File: src/rtl/ml_regression_stream_pkg.sv
// Shared definitions for the streaming linear-regression engines:
// default widths, FSM state encoding and the round/saturate helper.
package ml_regression_pkg;

   localparam int DEF_N_FEAT     = 7;
   localparam int DEF_LANE_W     = 16;
   localparam int DEF_COEF_W     = 16;
   localparam int DEF_ACC_W      = 40;
   localparam int DEF_FRAC_SHIFT = 8;
   localparam int DEF_OUT_W      = 16;
   localparam int COEF_ADDR_W    = 5;

   localparam logic [1:0] ST_IDLE  = 2'd0;
   localparam logic [1:0] ST_MAC   = 2'd1;
   localparam logic [1:0] ST_ROUND = 2'd2;
   localparam logic [1:0] ST_OUT   = 2'd3;

   // Round half toward +inf, drop frac_shift fractional bits, then either
   // clamp to the signed out_w range (sat=1, ovf flags a clamp) or leave the
   // value for the caller to truncate (sat=0, ovf stays 0).
   function automatic logic signed [63:0] round_sat(
      input  logic signed [63:0] acc,
      input  int                 frac_shift,
      input  int                 out_w,
      input  bit                 sat,
      output logic               ovf
   );
      logic signed [63:0] r;
      logic signed [63:0] hi;
      logic signed [63:0] lo;
      r   = (acc + (64'sd1 <<< (frac_shift - 1))) >>> frac_shift;
      hi  = (64'sd1 <<< (out_w - 1)) - 64'sd1;
      lo  = -(64'sd1 <<< (out_w - 1));
      ovf = 1'b0;
      if (sat) begin
         if (r > hi) begin
            r   = hi;
            ovf = 1'b1;
         end else if (r < lo) begin
            r   = lo;
            ovf = 1'b1;
         end
      end
      return r;
   endfunction

endpackage

File: src/rtl/ml_regression_stream_if.sv
// Feature-in / prediction-out stream bundle for ml_regression_stream.
// Both directions use valid/ready: a transfer happens on a rising clk edge
// where valid and ready are both high (and the engine's enb is high);
// valid never waits on ready, and ready on din depends on engine state only.
interface ml_regression_stream_if
   import ml_regression_pkg::*;
#(
   parameter int N_FEAT = DEF_N_FEAT,
   parameter int LANE_W = DEF_LANE_W,
   parameter int OUT_W  = DEF_OUT_W
);
   logic [N_FEAT*LANE_W-1:0] din;
   logic                     din_valid;
   logic                     din_ready;
   logic signed [OUT_W-1:0]  dout;
   logic                     dout_valid;
   logic                     dout_ready;

   modport master (
      output din, din_valid, dout_ready,
      input  din_ready, dout, dout_valid
   );

   modport slave (
      input  din, din_valid, dout_ready,
      output din_ready, dout, dout_valid
   );
endinterface

File: src/rtl/ml_regression_stream_mac_unit.sv
// Registered signed accumulator: load seeds it with the bias, acc_en adds
// one full-precision product of an unsigned feature and a signed weight.
module ml_mac_unit
   import ml_regression_pkg::*;
#(
   parameter int LANE_W = DEF_LANE_W,
   parameter int COEF_W = DEF_COEF_W,
   parameter int ACC_W  = DEF_ACC_W
) (
   input  logic                     clk,
   input  logic                     reset,
   input  logic                     load,
   input  logic signed [COEF_W-1:0] load_val,
   input  logic                     acc_en,
   input  logic [LANE_W-1:0]        x,
   input  logic signed [COEF_W-1:0] w,
   output logic signed [ACC_W-1:0]  acc
);
   localparam int PROD_W = LANE_W + COEF_W + 1;

   logic signed [PROD_W-1:0] prod;

   // Feature is zero-extended by one bit so the product stays signed.
   assign prod = PROD_W'($signed({1'b0, x})) * PROD_W'(w);

   // Seed with the bias or accumulate one product.
   always_ff @(posedge clk) begin
      if (reset) begin
         acc <= '0;
      end else if (load) begin
         acc <= ACC_W'(load_val);
      end else if (acc_en) begin
         acc <= acc + ACC_W'(prod);
      end
   end
endmodule

File: src/rtl/ml_regression_stream.sv
// Streaming linear-regression engine: ypred = round((bias + sum w*x) >>> FRAC_SHIFT).
// One shared MAC iterates over N_FEAT lanes. Define ML_REGRESSION_SAT_EN to
// clamp the result to the OUT_W range (with an ovf pulse); otherwise the
// result wraps to its low OUT_W bits and ovf stays 0.
module ml_regression_stream
   import ml_regression_pkg::*;
#(
   parameter int N_FEAT     = DEF_N_FEAT,
   parameter int LANE_W     = DEF_LANE_W,
   parameter int COEF_W     = DEF_COEF_W,
   parameter int ACC_W      = DEF_ACC_W,
   parameter int FRAC_SHIFT = DEF_FRAC_SHIFT,
   parameter int OUT_W      = DEF_OUT_W
) (
   input  logic                     clk,
   input  logic                     reset,
   input  logic                     enb,
   ml_regression_stream_if.slave    strm,
   input  logic                     coef_we,
   input  logic [COEF_ADDR_W-1:0]   coef_addr,
   input  logic signed [COEF_W-1:0] coef_wdata,
   output logic                     busy,
   output logic                     ovf,
   output logic [1:0]               dbg_state
);
   localparam int IDX_W = (N_FEAT > 1) ? $clog2(N_FEAT) : 1;
   localparam logic [IDX_W-1:0]       LAST_IDX  = IDX_W'(N_FEAT - 1);
   localparam logic [COEF_ADDR_W-1:0] BIAS_ADDR = COEF_ADDR_W'(N_FEAT);
`ifdef ML_REGRESSION_SAT_EN
   localparam bit SAT_EN = 1'b1;
`else
   localparam bit SAT_EN = 1'b0;
`endif

   logic [1:0]                state_q;
   logic [IDX_W-1:0]          idx_q;
   logic [N_FEAT*LANE_W-1:0]  din_q;
   logic signed [COEF_W-1:0]  w_q [N_FEAT];
   logic signed [COEF_W-1:0]  bias_q;
   logic signed [OUT_W-1:0]   dout_q;
   logic                      dout_valid_q;
   logic                      ovf_q;

   logic                      accept;
   logic                      coef_wr;
   logic                      acc_en;
   logic signed [COEF_W-1:0]  bias_eff;
   logic signed [COEF_W-1:0]  w_cur;
   logic [LANE_W-1:0]         x_cur;
   logic signed [ACC_W-1:0]   acc;
   logic signed [63:0]        rnd_val;
   logic                      rnd_ovf;
   logic                      unused_rnd_hi;

   assign accept  = enb && (state_q == ST_IDLE) && strm.din_valid;
   assign coef_wr = enb && (state_q == ST_IDLE) && coef_we;
   assign acc_en  = enb && (state_q == ST_MAC);

   // A bias write in the accept cycle must reach the accumulator seed.
   always_comb begin
      bias_eff = bias_q;
      if (coef_wr && (coef_addr == BIAS_ADDR)) bias_eff = coef_wdata;
   end

   // Lane and weight selected by the MAC iteration index.
   always_comb begin
      x_cur = din_q[idx_q*LANE_W +: LANE_W];
      w_cur = w_q[idx_q];
   end

   ml_mac_unit #(
      .LANE_W (LANE_W),
      .COEF_W (COEF_W),
      .ACC_W  (ACC_W)
   ) u_mac (
      .clk      (clk),
      .reset    (reset),
      .load     (accept),
      .load_val (bias_eff),
      .acc_en   (acc_en),
      .x        (x_cur),
      .w        (w_cur),
      .acc      (acc)
   );

   // Round (and optionally clamp) the finished accumulator.
   always_comb begin
      rnd_val = round_sat(64'(acc), FRAC_SHIFT, OUT_W, SAT_EN, rnd_ovf);
   end
   assign unused_rnd_hi = ^rnd_val[63:OUT_W];

   // Coefficient register file; writes only land while idle and enabled.
   always_ff @(posedge clk) begin
      if (reset) begin
         for (int i = 0; i < N_FEAT; i++) w_q[i] <= '0;
         bias_q <= '0;
      end else begin
         for (int i = 0; i < N_FEAT; i++) begin
            if (coef_wr && (coef_addr == COEF_ADDR_W'(i))) w_q[i] <= coef_wdata;
         end
         if (coef_wr && (coef_addr == BIAS_ADDR)) bias_q <= coef_wdata;
      end
   end

   // Control FSM: IDLE -> MAC x N_FEAT -> ROUND -> OUT (wait for dout_ready).
   always_ff @(posedge clk) begin
      if (reset) begin
         state_q      <= ST_IDLE;
         idx_q        <= '0;
         din_q        <= '0;
         dout_q       <= '0;
         dout_valid_q <= 1'b0;
         ovf_q        <= 1'b0;
      end else if (enb) begin
         case (state_q)
            ST_IDLE: begin
               if (strm.din_valid) begin
                  din_q   <= strm.din;
                  idx_q   <= '0;
                  state_q <= ST_MAC;
               end
            end
            ST_MAC: begin
               idx_q <= idx_q + 1'b1;
               if (idx_q == LAST_IDX) state_q <= ST_ROUND;
            end
            ST_ROUND: begin
               dout_q       <= rnd_val[OUT_W-1:0];
               dout_valid_q <= 1'b1;
               ovf_q        <= rnd_ovf;
               state_q      <= ST_OUT;
            end
            ST_OUT: begin
               ovf_q <= 1'b0;
               if (strm.dout_ready) begin
                  dout_valid_q <= 1'b0;
                  state_q      <= ST_IDLE;
               end
            end
            default: state_q <= ST_IDLE;
         endcase
      end
   end

   assign strm.din_ready  = (state_q == ST_IDLE);
   assign strm.dout       = dout_q;
   assign strm.dout_valid = dout_valid_q;
   assign busy            = (state_q != ST_IDLE);
   assign ovf             = ovf_q;
   assign dbg_state       = state_q;
endmodule

File: src/flat_wrapper.sv
// flat-port wrapper written by rule: the top's interface ports become plain ports
module ml_regression_stream_flat import ml_regression_pkg::*;
#(
   parameter int N_FEAT     = DEF_N_FEAT,
   parameter int LANE_W     = DEF_LANE_W,
   parameter int COEF_W     = DEF_COEF_W,
   parameter int ACC_W      = DEF_ACC_W,
   parameter int FRAC_SHIFT = DEF_FRAC_SHIFT,
   parameter int OUT_W      = DEF_OUT_W
)
  (clk, reset, enb, coef_we, coef_addr, coef_wdata, busy, ovf, dbg_state, strm_din, strm_din_valid, strm_dout_ready, strm_din_ready, strm_dout, strm_dout_valid);
  ml_regression_stream_if #(.N_FEAT(N_FEAT), .LANE_W(LANE_W), .OUT_W(OUT_W)) strm_i ();
  input  logic clk;
  input  logic reset;
  input  logic enb;
  input  logic coef_we;
  input  logic [COEF_ADDR_W-1:0] coef_addr;
  input  logic signed [COEF_W-1:0] coef_wdata;
  output logic busy;
  output logic ovf;
  output logic [1:0] dbg_state;
  input wire logic [$bits(strm_i.din)-1:0] strm_din;
  input wire logic [$bits(strm_i.din_valid)-1:0] strm_din_valid;
  input wire logic [$bits(strm_i.dout_ready)-1:0] strm_dout_ready;
  output wire logic [$bits(strm_i.din_ready)-1:0] strm_din_ready;
  output wire logic [$bits(strm_i.dout)-1:0] strm_dout;
  output wire logic [$bits(strm_i.dout_valid)-1:0] strm_dout_valid;
  assign strm_i.din = strm_din;
  assign strm_i.din_valid = strm_din_valid;
  assign strm_i.dout_ready = strm_dout_ready;
  assign strm_din_ready = strm_i.din_ready;
  assign strm_dout = strm_i.dout;
  assign strm_dout_valid = strm_i.dout_valid;
  ml_regression_stream #(.N_FEAT(N_FEAT), .LANE_W(LANE_W), .COEF_W(COEF_W), .ACC_W(ACC_W), .FRAC_SHIFT(FRAC_SHIFT), .OUT_W(OUT_W)) u_core (.clk(clk), .reset(reset), .enb(enb), .strm(strm_i), .coef_we(coef_we), .coef_addr(coef_addr), .coef_wdata(coef_wdata), .busy(busy), .ovf(ovf), .dbg_state(dbg_state));
endmodule
File: config.mk
export PLATFORM = asap7
export DESIGN_NAME = ml_regression_stream_flat
export DESIGN_NICKNAME = d
export VERILOG_FILES = /design/src/rtl/ml_regression_stream_pkg.sv /design/src/rtl/ml_regression_stream_if.sv /design/src/rtl/ml_regression_stream_mac_unit.sv /design/src/rtl/ml_regression_stream.sv /design/src/flat_wrapper.sv
export SDC_FILE = /design/constraint.sdc
export NUM_CORES = 1
export LEC_CHECK = 0
export ABC_AREA = 0
export BUFFER_PORTS_ARGS = -buffer_cell BUFx3_ASAP7_75t_R
export CAP_MARGIN = 20
export CORE_MARGIN = 2.5
export CORE_UTILIZATION = 67
export CORNER = BC
export DETAILED_ROUTE_END_ITERATION = 6
export GPL_TIMING_DRIVEN = 0
export PLACE_DENSITY = 0.95
export SETUP_SLACK_MARGIN = 2.0
export SYNTH_ARGS = -nofsm -noshare
export SYNTH_HDL_FRONTEND = slang
export SYNTH_SLANG_ARGS = --single-unit
File: constraint.sdc
# times in ps, capacitances in fF
create_clock -name clk -period 1125 [get_ports clk]
set_clock_uncertainty 5 [all_clocks]
set_input_delay 337.5 -clock clk [delete_from_list [all_inputs] [get_ports clk]]
set_output_delay 337.5 -clock clk [all_outputs]
set_load 2 [all_outputs]
=== Yosys cells after proc, flatten, opt, wreduce, memory -nomap -nowiden ===
Memory sizes are Yosys's and may differ from the RTL's. A register that Yosys moved wholly into a read port is not among the register bits.
Cells that the tools add are included.

* Logic and storage cells: 100
* Input bits: 139
* Memories: 1
* RAM bits: 112
* Flip-flop bits (word level): 190

{| class="wikitable"
|+ Memories
! memory !! depth !! width !! read ports !! clocked after memory_dff !! write ports !! line !! text
|-
| u_core.w_q || 7 || 16 || 1 || 1 || 7 || ml_regression_stream.sv:38 || <nowiki>logic signed [COEF_W-1:0] w_q [N_FEAT];</nowiki>
|}

* Shifts and indexed selects: 1
* Multipliers: 1
* Add/sub/neg operators: 3
* Equality and inequality tests: 14
* Reductions and logical operators: 23
* Bitwise gates (word level): 7
* Multiplexer cells: 43

{| class="wikitable"
|+ Operators with widths
! cell !! count
|-
| $mux 16 || 8
|-
| $shiftx 112x8->16 || 1
|-
| $mux 40 || 2
|-
| $add 40x33->40 || 1
|-
| $mul 17x16->33 || 1
|-
| $add 24x9->24 const B || 1
|-
| $mux 1 || 24
|-
| $eq 5x3->1 const B || 4
|-
| $logic_and 1x1->1 || 12
|-
| $eq 5x2->1 const B || 2
|-
| $mux 3 || 3
|-
| $reduce_and 3->1 || 3
|-
| $pmux 2 s4 || 1
|-
| $reduce_bool 2->1 || 4
|-
| $or 1x1->1 || 7
|-
| $mux 2 || 3
|-
| $ne 2x2->1 const B || 3
|-
| $pmux 3 s2 || 1
|-
| $eq 5x1->1 const B || 1
|-
| $logic_not 5->1 || 1
|-
| $eq 2x2->1 const B || 2
|-
| $reduce_and 4->1 || 1
|-
| $add 3x1->3 const B || 1
|-
| $eq 3x3->1 const B || 1
|-
| 4 further kinds || 4
|}

=== Logic depth before layout (Yosys ltp) ===
Gate-level depths: netlist of the first run.

* Word-level depth: 8
* Gate-level depth with buffers: 32
* Gate-level depth less buffers: 26

=== Cells and area by module ===
A second synthesis of the first run with hierarchy kept.

* Cells, all modules: 2957
* Area total of the unflattened synthesis: 354.221 um^2

{| class="wikitable"
|+ Modules (own cells, without submodules)
! module !! cells an instance !! times used !! area an instance (um^2)
|-
| ml_regression_stream || 1424 || 1 || 187.324
|-
| ml_mac_unit || 1533 || 1 || 166.897
|}

=== Least setup slack after synthesis of the first run ===
OpenSTA, ideal clock, no wires.

* Kind: flip-flop to flip-flop
* From: reg u_core.idx_q[1]
* To: reg u_core.u_mac.acc[17]
* Data arrival time: 781.4 ps
* Setup slack: 324.3 ps
* Library setup time: 14.3 ps
* Cell stages (with the launch flop): 32
* Required time: 1105.7 ps
* Buffers on the path: 7
* Clock period less this slack: 800.7 ps
* Path through: DFFHQNx1 -> BUFx2 -> BUFx2 -> BUFx2 -> BUFx2 -> BUFx2 -> NAND2x1 -> OA211x2 -> AO21x1 -> OA21x2 -> BUFx2 -> BUFx2 -> NAND2x1 -> FAx1 -> FAx1 -> NOR2x1 -> FAx1 -> INVx1 -> FAx1 -> INVx1 -> FAx1 -> AND2x2 -> OR3x1 -> OA21x2 -> OA31x2 -> OAI21x1 -> AO211x2 -> AO222x2 -> AND2x4 -> AO21x1 -> OR4x1 -> NAND3x1

* Word-level cells in the longest chain between the ends: 5

{| class="wikitable"
|+ Ends and longest elaborated chain
! element !! line !! text
|-
| from (decl) || ml_regression_stream.sv:36 || <nowiki>logic [IDX_W-1:0] idx_q;</nowiki>
|-
| from (signal assigned) || ml_regression_stream.sv:124 || <nowiki>idx_q <= idx_q + 1'b1;</nowiki>
|-
| $shiftx 112x8->16 || ml_regression_stream.sv:67 || <nowiki>x_cur = din_q[idx_q*LANE_W +: LANE_W];</nowiki>
|-
| $mul 17x16->33 || ml_regression_stream_mac_unit.sv:24 || <nowiki>assign prod = PROD_W'($signed({1'b0, x})) * PROD_W'(w);</nowiki>
|-
| $add 40x33->40 || ml_regression_stream_mac_unit.sv:33 || <nowiki>acc <= acc + ACC_W'(prod);</nowiki>
|-
| $mux 40 || ml_regression_stream_mac_unit.sv:32 || <nowiki>end else if (acc_en) begin</nowiki>
|-
| $mux 40 || ml_regression_stream_mac_unit.sv:30 || <nowiki>end else if (load) begin</nowiki>
|-
| to (signal assigned) || ml_regression_stream_mac_unit.sv:31 || <nowiki>acc <= ACC_W'(load_val);</nowiki>
|-
| to (signal assigned) || ml_regression_stream_mac_unit.sv:33 ||
|-
| to (decl) || ml_regression_stream_mac_unit.sv:17 || <nowiki>output logic signed [ACC_W-1:0] acc</nowiki>
|}

Every way passes these cells. The select of a mux whose other input is x is not followed.
A chain may end at the register's enable or synchronous reset.

=== Worst setup path in the final report of the first run ===
* From: reg u_core.idx_q[1]
* To: reg u_core.u_mac.acc[23]

Same word-level chain as after synthesis.

==> run metrics, run 1 <==
commonest non-fill, non-tap cells in the layout=487 x INVx1, 289 x DFFHQNx1, 228 x NAND2x1; WP data required=1170 ps; Port Buffers=146; WL final=about 7900 um; Final min period=904 ps; Area Growth Syn to Fin=7.97%; synthesized instance count=2681; worst endpoint data arrival time=950 ps; Rows=79; CTS max path bufs=3; DRT Pass-1 Iters=6; Async SR Flop Fraction=0%; R2R setup slack=221 ps; Starting Density=68.4%; DRC=0; unrepaired setup endpoints after global routing=no; Worst Hold End=u_core.u_mac.acc[4]; Largest stage delay, worst path=77 ps; clk sinks=289; highest clock rate=1110 MHz; ANT cells=0; largest net degree at the start of global routing=28; vias=roughly 24000; Critical Path Start Type=register; I/O pin count=about 160; Die W=~27 um; Initial DRC Count=716; final instance area=341 sq um; H-tree depth=1; GRT Total Usage=12.9%; Ys Warns=2; final number of setup-violating endpoints=0; post-route ant nets=0; detailed-route wire length per cell=2.62 um; fin crit share=80.4%; die height=26.7 um; clock slew at reported path FFs=19 ps; Setup Buffers After CTS=0; status=finished clean; CORE AREA=approximately 460 sq um; Hold Fails Final Rpt=0; clock latency on the worst-skew pair=69 ps; clock tree root buffer cell=BUFx8; CTS resizes=0; Hold Path Stages=1; Worst Max-Slew Pin Slew=113 ps; CTS tree=done; Mapped Avg Cell Area=0.118 sq um; Routed M4 length=about 1200 um; compound-cell area share of the yosys netlist=20.8%; gp weighted congestion=~0.64; WP buf/inv=9; adder-cell share of the synthesized area=12.9%; Hold WC Path Type=reg2reg; Vias/cell=about 8; number of global-route vias before repair=22700; crit path kind=reg2reg; most used cell, CP=BUFx2; detailed placement HPWL=6470 um; CTS Hold Bufs=0; worst-case reg-to-reg path depth=31; synthesized cell area=around 320 sq um; crit end category=register; Pwr Density=2910 mW/mm^2; Slew Viols, Final=0; Sum Neg Setup Slack=0 ps; Die Area=about 710 sq um; uppermost layer routed=M7; crit-path leading delay family=adder cells; Critical R2R Launch=u_core.idx_q[1]; Main synth FF type=DFFHQNx1; largest family of logic cells by synthesized area=simple AND/OR/NAND/NOR gates; r2r endpoint=u_core.u_mac.acc[23]; Area after DPL=around 330 sq um; relative slew slack=between 60% and 70%; M3 wire length=between 4000 and 5000 um; Final #Nets=3170; M2 Routed Length=around 2200 um; share of cells above drive strength 1=around two fifths; post-synthesis simple-gate area fraction=22.3%; leading cell type in the layout, fill and taps excluded=INVx1; post-synthesis cell type count=48; CP Max Fanout=10; register area share after synthesis=between 20% and 30%; slowest stage cell, crit path=FAx1; #FFs+latches synth=289; CTS Buf Count=16; leakage power=252 nW; grt ovf=0; Mapped Nets=3006; max-cap violations=0; Hold Path Origin=u_core.u_mac.acc[4]; peak supply drop=2.25 mV; xor/xnor share of the synthesized area=5.96%; global-route wire length before repair=roughly 12000 um
[per-layer routing]
layer	vias up	global-route usage (%)
M7	-	0
M6	2	0
M5	6	3.56
M4	302	3.33
M3	2397	28.3
M2	13000	27.1
M1	8473	-
[where the power goes]
group          leakage [nW]  switching (W)  internal (W)
Combinational           197       0.000134      0.000111
Clock                  7.51       0.000143      0.000186
Sequential             47.3      0.0000109      0.000408
[synthesized netlist by cell type (33+ instances only)]
library cell / count / area share [%]
AND2x2: 215 / 6.0
AND3x1: 51 / 1.4
AO21x1: 157 / 4.3
AO32x1: 33 / 1.2
BUFx2: 180 / 4.2
DFFHQNx1: 289 / 27
FAx1: 186 / 12
INVx1: 487 / 6.7
NAND2x1: 228 / 6.3
NOR2x1: 76 / 2.1
OA211x2: 194 / 7.2
OA21x2: 97 / 3.1
OAI21x1: 41 / 1.5
OR2x2: 85 / 2.4
OR3x1: 113 / 3.1
XNOR2x2: 68 / 3.5
XOR2x2: 44 / 2.2
[worst reg2reg max path: cells and delay by family (launching register included)]
| family | cells | stage delay [ps] |
|---|---|---|
| adder cells (fa/ha/maj) | 5 | 247 |
| buffers and inverters | 9 | 245 |
| AND/OR/NAND/NOR | 8 | 174 |
| AO/OA/AOI/OAI | 9 | 166 |
| flip-flops | 1 | 49 |
[per-stage QoR]
step                      hold slack [ps]  power [W]  utilization (%)  cells  setup slack [ps]
final                                35.8   0.000993             73.9   3013               221
after global routing                 36.8    0.00101             73.9   3013               190
after CTS                            35.9   0.000988             73.9   3013               237
after detailed placement             35.1   0.000673             72.2   2985               248
after global placement               35.3   0.000669             72.2   2985               256
after floorplan                      34.0   0.000630                -   2681               324
[kinds of logic (layout without fill, tap and decap cells)]
group,after synthesis,count (layout)
AOI/OAI and AO/OA,593,593
xor gates and xnor gates,117,117
adders and majority gates,208,208
buffers and inverters,679,853
DFF,289,289
other,1,1
and+or+nand+nor,794,794
[area by class of cell]
type | instances | area, sq um
Clock buffer | 25 | 7.26
Fill cell | 1991 | 121
Clock inverter | 3 | 0.539
Sequential cell | 289 | 84.3
Multi-Input combinational cell | 1712 | 196
Tap cell | 158 | 4.61
Timing Repair Buffer | 146 | 12.8
Inverter | 490 | 21.5
Tie cell | 1 | 0.0437
Buffer | 189 | 14.1
[worst max-delay path by stage]
| stage | start | end | slack [ps] | depth (start not counted) |
|---|---|---|---|---|
| 2_1_floorplan | u_core.idx_q[1] | u_core.u_mac.acc[17] | 324 | 31 |
| 3_3_place_gp | u_core.idx_q[1] | u_core.u_mac.acc[22] | 256 | 30 |
| 3_5_place_dp | u_core.idx_q[1] | u_core.u_mac.acc[21] | 248 | 31 |
| 4_1_cts | u_core.idx_q[1] | u_core.u_mac.acc[23] | 237 | 31 |
| 5_1_grt | u_core.idx_q[1] | u_core.u_mac.acc[23] | 190 | 31 |
| 6_report | u_core.idx_q[1] | u_core.u_mac.acc[23] | 221 | 31 |
[flip-flops by register name, summed over array words and instances, names as in the netlist, named ones only]
| signal | count |
|---|---|
| u_core.din_q | 112 |
| u_core.w_q | 112 |
| u_core.u_mac.acc | 24 |
| u_core.bias_q | 16 |
| u_core.strm.dout | 16 |
| u_core.idx_q | 3 |
| u_core.dbg_state | 2 |
| u_core.strm.dout_valid | 1 |
(Power assumes the default switching activity.)
==> run 2, diff against run 1 <==
--- a/config.mk
+++ b/config.mk
@@ -9,11 +9,11 @@
 export BUFFER_PORTS_ARGS = -buffer_cell BUFx3_ASAP7_75t_R
 export CAP_MARGIN = 20
 export CORE_MARGIN = 2.5
-export CORE_UTILIZATION = 67
+export CORE_UTILIZATION = 56
 export CORNER = BC
 export DETAILED_ROUTE_END_ITERATION = 6
 export GPL_TIMING_DRIVEN = 0
-export PLACE_DENSITY = 0.95
+export PLACE_DENSITY = 0.85
 export SETUP_SLACK_MARGIN = 2.0
 export SYNTH_ARGS = -nofsm -noshare
 export SYNTH_HDL_FRONTEND = slang
==> constraint.sdc (replaced) <==
# times in ps, capacitances in fF
create_clock -name clk -period 790 [get_ports clk]
set_clock_uncertainty 5 [all_clocks]
set_input_delay 237 -clock clk [delete_from_list [all_inputs] [get_ports clk]]
set_output_delay 237 -clock clk [all_outputs]
set_load 2 [all_outputs]
==> run 2 against run 1 <==
Against the previous run:
- total power up 41%
- worst setup slack worse by 200 ps
- first-iteration DRC count down 7.5%
- fmax increased by 18%
- sequential power rose by 42%
==> run metrics, run 2 (same netlist as run 1, synthesis figures left out) <==
relative slew slack=70.9% (+6.3 points); DRT Pass-1 Iters=4 (-2); crit-path leading delay family=adder cells; grt ovf=0 (unchanged); Pwr Density=4080 mW/mm^2 (+40%); Critical Path Start Type=register; worst endpoint data arrival time=814 ps (-136 ps); largest net degree at the start of global routing=26 (-7.1%); Critical R2R Launch=u_core.idx_q[1]; Die W=28.8 um (+7.6%); clock latency on the worst-skew pair=69 ps (about the same); share of cells above drive strength 1=39.6% (+0.54 points); post-route ant nets=0 (unchanged); GR Layer Usage M3=24.7% (-3.7 points); CP Max Fanout=19 (+9); CTS max path bufs=3 (unchanged); Power Total=0.00141 W (+41%); Starting Density=56.8% (-12 points); global-route wire length before repair=11900 um (about the same); M4 usage=2.14% (-1.2 points); r2r endpoint=u_core.u_mac.acc[22]; grt peak-use layer=M3; most used cell, CP=FAx1; CORE AREA=557 sq um (+21%); Fin Hold WS=35.6 ps (-0.246 ps); R2R setup slack=26 ps (-195 ps); Final WS setup=25.5 ps (-195 ps); final number of setup-violating endpoints=0 (unchanged); GRT Total Usage=11.2% (-1.7 points); clock slew at reported path FFs=14 ps (-5 ps); worst-case reg-to-reg path depth=29 (-6.5%); crit end category=register; Initial DRC Count=662 (-7.5%); I/O pin count=161 (unchanged); leakage power=256 nW (+1.5%); highest clock rate=1310 MHz (+18%); vias=23900 (-1.4%); Port Buffers=146 (unchanged); CTS tree=done; Hold Path Origin=u_core.u_mac.acc[2]; leading cell type in the layout, fill and taps excluded=INVx1; Hold Path Stages=1 (unchanged); M2 usage=23.3% (-3.9 points); Final #Nets=3194 (+0.76%); CP Launch Point=u_core.idx_q[1]; detailed placement HPWL=6470 um (-0.11%); commonest non-fill, non-tap cells in the layout=487 x INVx1, 288 x DFFHQNx1, 228 x NAND2x1; Vias/cell=7.82 (-2.6%); Hold WC Path Type=reg2reg; crit path kind=reg2reg; unrepaired setup endpoints after global routing=yes; die height=28.8 um (+7.6%); Area Growth Syn to Fin=8.92%; ANT cells=0 (unchanged); CTS Hold Bufs=0 (unchanged); Place WS=-68.2 ps (-316 ps); CTS Buf Count=17 (+1); Slew Viols, Final=0 (unchanged); DRC=0 (unchanged); Rows=87 (+10%); H-tree depth=1 (unchanged); peak supply drop=1.86 mV (-18%); WP buf/inv=10 (+1); fin crit share=96.8% (+16 points); status=finished clean; Regs by FF count=u_core.din_q (112), u_core.w_q (112), u_core.u_mac.acc (24); Worst Max-Slew Pin Slew=93.1 ps (-20.3 ps); slowest stage cell, crit path=FAx1; Hold Fails Final Rpt=0 (unchanged); Largest stage delay, worst path=55 ps (-22 ps); Final min period=764 ps (-140 ps); Die Area=827 sq um (+16%); clk sinks=289 (unchanged); clock tree root buffer cell=BUFx8; WL final=7880 um (-0.11%); WP data required=839 ps (-331 ps); number of global-route vias before repair=22300 (-1.5%); gp weighted congestion=0.632 (-1.8%); max-cap violations=0 (unchanged); detailed-route wire length per cell=2.58 um (-1.4%); Worst Hold End=u_core.u_mac.acc[2]
-- run 2: worst max-delay path by stage --
stage                     cells past startpoint  slack [ps]                   end
final                                        29          26  u_core.u_mac.acc[22]
after detailed placement                     31         -68  u_core.u_mac.acc[21]
after CTS                                    28           2  u_core.u_mac.acc[23]
after floorplan                              31           4  u_core.u_mac.acc[17]
after global placement                       31         -60  u_core.u_mac.acc[21]
after global routing                         27           2  u_core.u_mac.acc[23]
-- run 2: power breakdown --
| group | switching [W] | internal, W | total [W] |
|---|---|---|---|
| Combinational | 0.000191 | 0.000168 | 0.000360 |
| Sequential | 0.0000150 | 0.000582 | 0.000597 |
| Clock | 0.000210 | 0.000239 | 0.000449 |
-- run 2: worst register-to-register path, delay by kind of cell, from the launching register on --
family,cells,stage delay [ps]
buffers and inverters,10,212
XOR/XNOR,1,31
adder cells (fa/ha/maj),6,234
AND/OR/NAND/NOR,6,103
AO/OA/AOI/OAI,6,127
flip-flops,1,43
-- run 2: routing by layer --
| layer | wire, um | vias up |
|---|---|---|
| M6 | 2 | 0 |
| M4 | 1050 | 332 |
| M5 | 460 | 4 |
| M3 | 4080 | 1998 |
| M1 | - | 8525 |
| M7 | 0 | - |
| M2 | 2280 | 13000 |
-- run 2: layout make-up --
type                            instances  area, sq um
Fill cell                            2623          213
Multi-Input combinational cell       1712          196
Sequential cell                       289         84.3
Inverter                              490         21.5
Timing Repair Buffer                  174         15.2
Buffer                                184         14.3
Clock buffer                           24         6.49
Tap cell                              174         5.07
Clock inverter                          5         1.25
Tie cell                                1       0.0437
-- run 2: stage by stage --
| stage | setup TNS, ps | util [%] | instances | instance area, sq um |
|---|---|---|---|---|
| after detailed placement | -680 | 60.0 | 3001 | 334 |
| after global placement | -581 | 60.0 | 3001 | 334 |
| final | 0 | 61.8 | 3053 | 344 |
| after CTS | 0 | 61.7 | 3048 | 343 |
| after floorplan | 0 | - | 2681 | 316 |
| after global routing | 0 | 61.8 | 3053 | 344 |
-- run 2: what timing repair did --
action | 4_1_cts | 5_1_grt
endpoints found under the hold margin | 0 | 0
gates resized for setup | 7 | 18
setup endpoints to repair | 14 | 12
pin swaps | 20 | 16
setup buffers | 19 | 9
==> run 3, diff against run 2 <==
--- a/config.mk
+++ b/config.mk
@@ -14,6 +14,7 @@
 export DETAILED_ROUTE_END_ITERATION = 6
 export GPL_TIMING_DRIVEN = 0
 export PLACE_DENSITY = 0.85
+export RECOVER_POWER = 50
 export SETUP_SLACK_MARGIN = 2.0
 export SYNTH_ARGS = -nofsm -noshare
 export SYNTH_HDL_FRONTEND = slang
==> run 3 against run 2 <==
Against the previous run:
- via count is 0.34% higher
- fmax hardly changed
- non-clock buffer count stayed put
- first-iteration DRC count is 5.6% lower
- count of clock-buffer cells in the layout stayed put
- sequential share of layout area hardly changed
- worst setup slack better by 0.28 ps
- routed wire length is 0.13% higher
- core utilization hardly changed
- register-to-register slack hardly changed
- critical path type unchanged
==> run metrics, run 3 (same netlist as run 1, synthesis figures left out) <==
crit end category=register; relative slew slack=71.1% (+0.15 points); highest clock rate=1310 MHz (about the same); clock slew at reported path FFs=14 ps (about the same); status=finished clean; global-route wire length before repair=11900 um (unchanged); post-route ant nets=0 (unchanged); CORE AREA=557 sq um (unchanged); CTS tree=done; peak supply drop=1.87 mV (+0.83%); Hold Fails Final Rpt=0 (unchanged); DRT Pass-1 Iters=4 (unchanged); gp weighted congestion=0.632 (unchanged); CP Max Fanout=19 (unchanged); commonest non-fill, non-tap cells in the layout=487 x INVx1, 288 x DFFHQNx1, 228 x NAND2x1; H-tree depth=1 (unchanged); GRT Total Usage=11.2% (unchanged); Critical Path Start Type=register; Largest stage delay, worst path=55 ps (about the same); leading cell type in the layout, fill and taps excluded=INVx1; most used cell, CP=FAx1; fin crit share=96.7% (about the same); clock latency on the worst-skew pair=69 ps (about the same); final number of setup-violating endpoints=0 (unchanged); slowest stage cell, crit path=FAx1; grt ovf=0 (unchanged); crit path kind=reg2reg; multi-input logic area=196 sq um (unchanged); unrepaired setup endpoints after global routing=yes; detailed-route wire length per cell=2.58 um (+0.13%); max-cap violations=0 (unchanged); M2 Routed Length=2280 um (+0.31%); Slew Viols, Final=0 (unchanged); R2R setup slack=26 ps (about the same); Rows=87 (unchanged); WP buf/inv=10 (unchanged); CTS max path bufs=3 (unchanged); Port Buffers=146 (unchanged); Final min period=764 ps (-0.278 ps); leakage power=255 nW (-0.20%); Area Growth Syn to Fin=8.85% (about the same); detailed placement HPWL=6470 um (unchanged); Die Area=827 sq um (unchanged); share of cells above drive strength 1=39.6% (unchanged); Hold WC Path Type=reg2reg; Routed M4 length=1050 um (-0.57%); Die W=28.8 um (unchanged); Sum Neg Setup Slack=0 ps (unchanged); worst endpoint data arrival time=813 ps (about the same); clk sinks=289 (unchanged); Vias/cell=7.85 (+0.34%); Final #Nets=3194 (unchanged); vias=24000 (+0.34%); WP data required=839 ps (about the same); M3 wire length=4100 um (+0.32%); largest net degree at the start of global routing=26 (unchanged); # fillers=2631 (+0.30%); Regs by FF count=u_core.din_q (112), u_core.w_q (112), u_core.u_mac.acc (24); WL final=7890 um (+0.13%); Pwr Density=4080 mW/mm^2 (about the same); crit-path leading delay family=adder cells; I/O pin count=161 (unchanged); number of global-route vias before repair=22300 (unchanged); Power Total=0.00141 W (about the same); uppermost layer routed=M5; clock tree root buffer cell=BUFx8; Reg area=84.3 sq um (unchanged); CTS Buf Count=17 (unchanged); die height=28.8 um (unchanged); Starting Density=56.8% (unchanged); DRC=0 (unchanged); Worst Max-Slew Pin Slew=92.6 ps (-0.479 ps); Initial DRC Count=625 (-5.6%); Layout Utilization=61.8% (about the same); ANT cells=0 (unchanged)
[run 3: cell types whose count changed in the layout (fill, tap and decap cells not counted)]
| cell | previous run | this run |
|---|---|---|
| BUFx2 | 161 | 177 |
| BUFx3 | 185 | 169 |
[run 3: repair_timing]
item | CTS | global route
setup buffers | 19 | 9
setup endpoints to repair | 14 | 12
pin swaps | 20 | 16
gates resized for setup | 7 | 18
endpoints found under the hold margin | 0 | 0
hold buffers | 0 | 0
[run 3: area by class of cell]
type / count / area share (%)
Tap cell: 174 / 1.47
Tie cell: 1 / 0.0127
Multi-Input combinational cell: 1712 / 57.0
Sequential cell: 289 / 24.5
Buffer: 184 / 4.15
Clock buffer: 24 / 1.89
Timing Repair Buffer: 174 / 4.36
Inverter: 490 / 6.25
Clock inverter: 5 / 0.364
[run 3: path summary, 6_finish.rpt]
check	start	endpoint	cells past startpoint
max	u_core.idx_q[1]	u_core.u_mac.acc[22]	29
min	u_core.u_mac.acc[2]	u_core.u_mac.acc[2]	1
max reg2reg	u_core.idx_q[1]	u_core.u_mac.acc[22]	29
min reg2reg	u_core.u_mac.acc[2]	u_core.u_mac.acc[2]	1
[run 3: power breakdown]
group / leakage [nW] / internal [W] / switching [W]
Sequential: 47.4 / 0.000582 / 0.0000150
Clock: 6.98 / 0.000239 / 0.000210
Combinational: 201 / 0.000168 / 0.000191
[run 3: stage by stage]
step / area (sq um) / std cells / hold WS (ps) / worst slack (ps)
after floorplan: 316 / 2681 / 34.0 / 3.66
after global placement: 334 / 3001 / 35.1 / -60.2
after detailed placement: 334 / 3001 / 35.3 / -68.2
after CTS: 343 / 3048 / 35.9 / 1.76
after global routing: 344 / 3053 / 36.8 / 1.63
final: 344 / 3053 / 35.6 / 25.8
[run 3: routing by layer]
layer | vias to the layer above | GRT usage, %
M4 | 320 | 2.14
M3 | 2003 | 24.7
M2 | 13100 | 23.3
M7 | - | 0
M5 | 0 | 3.76
M6 | 0 | 0
M1 | 8526 | -
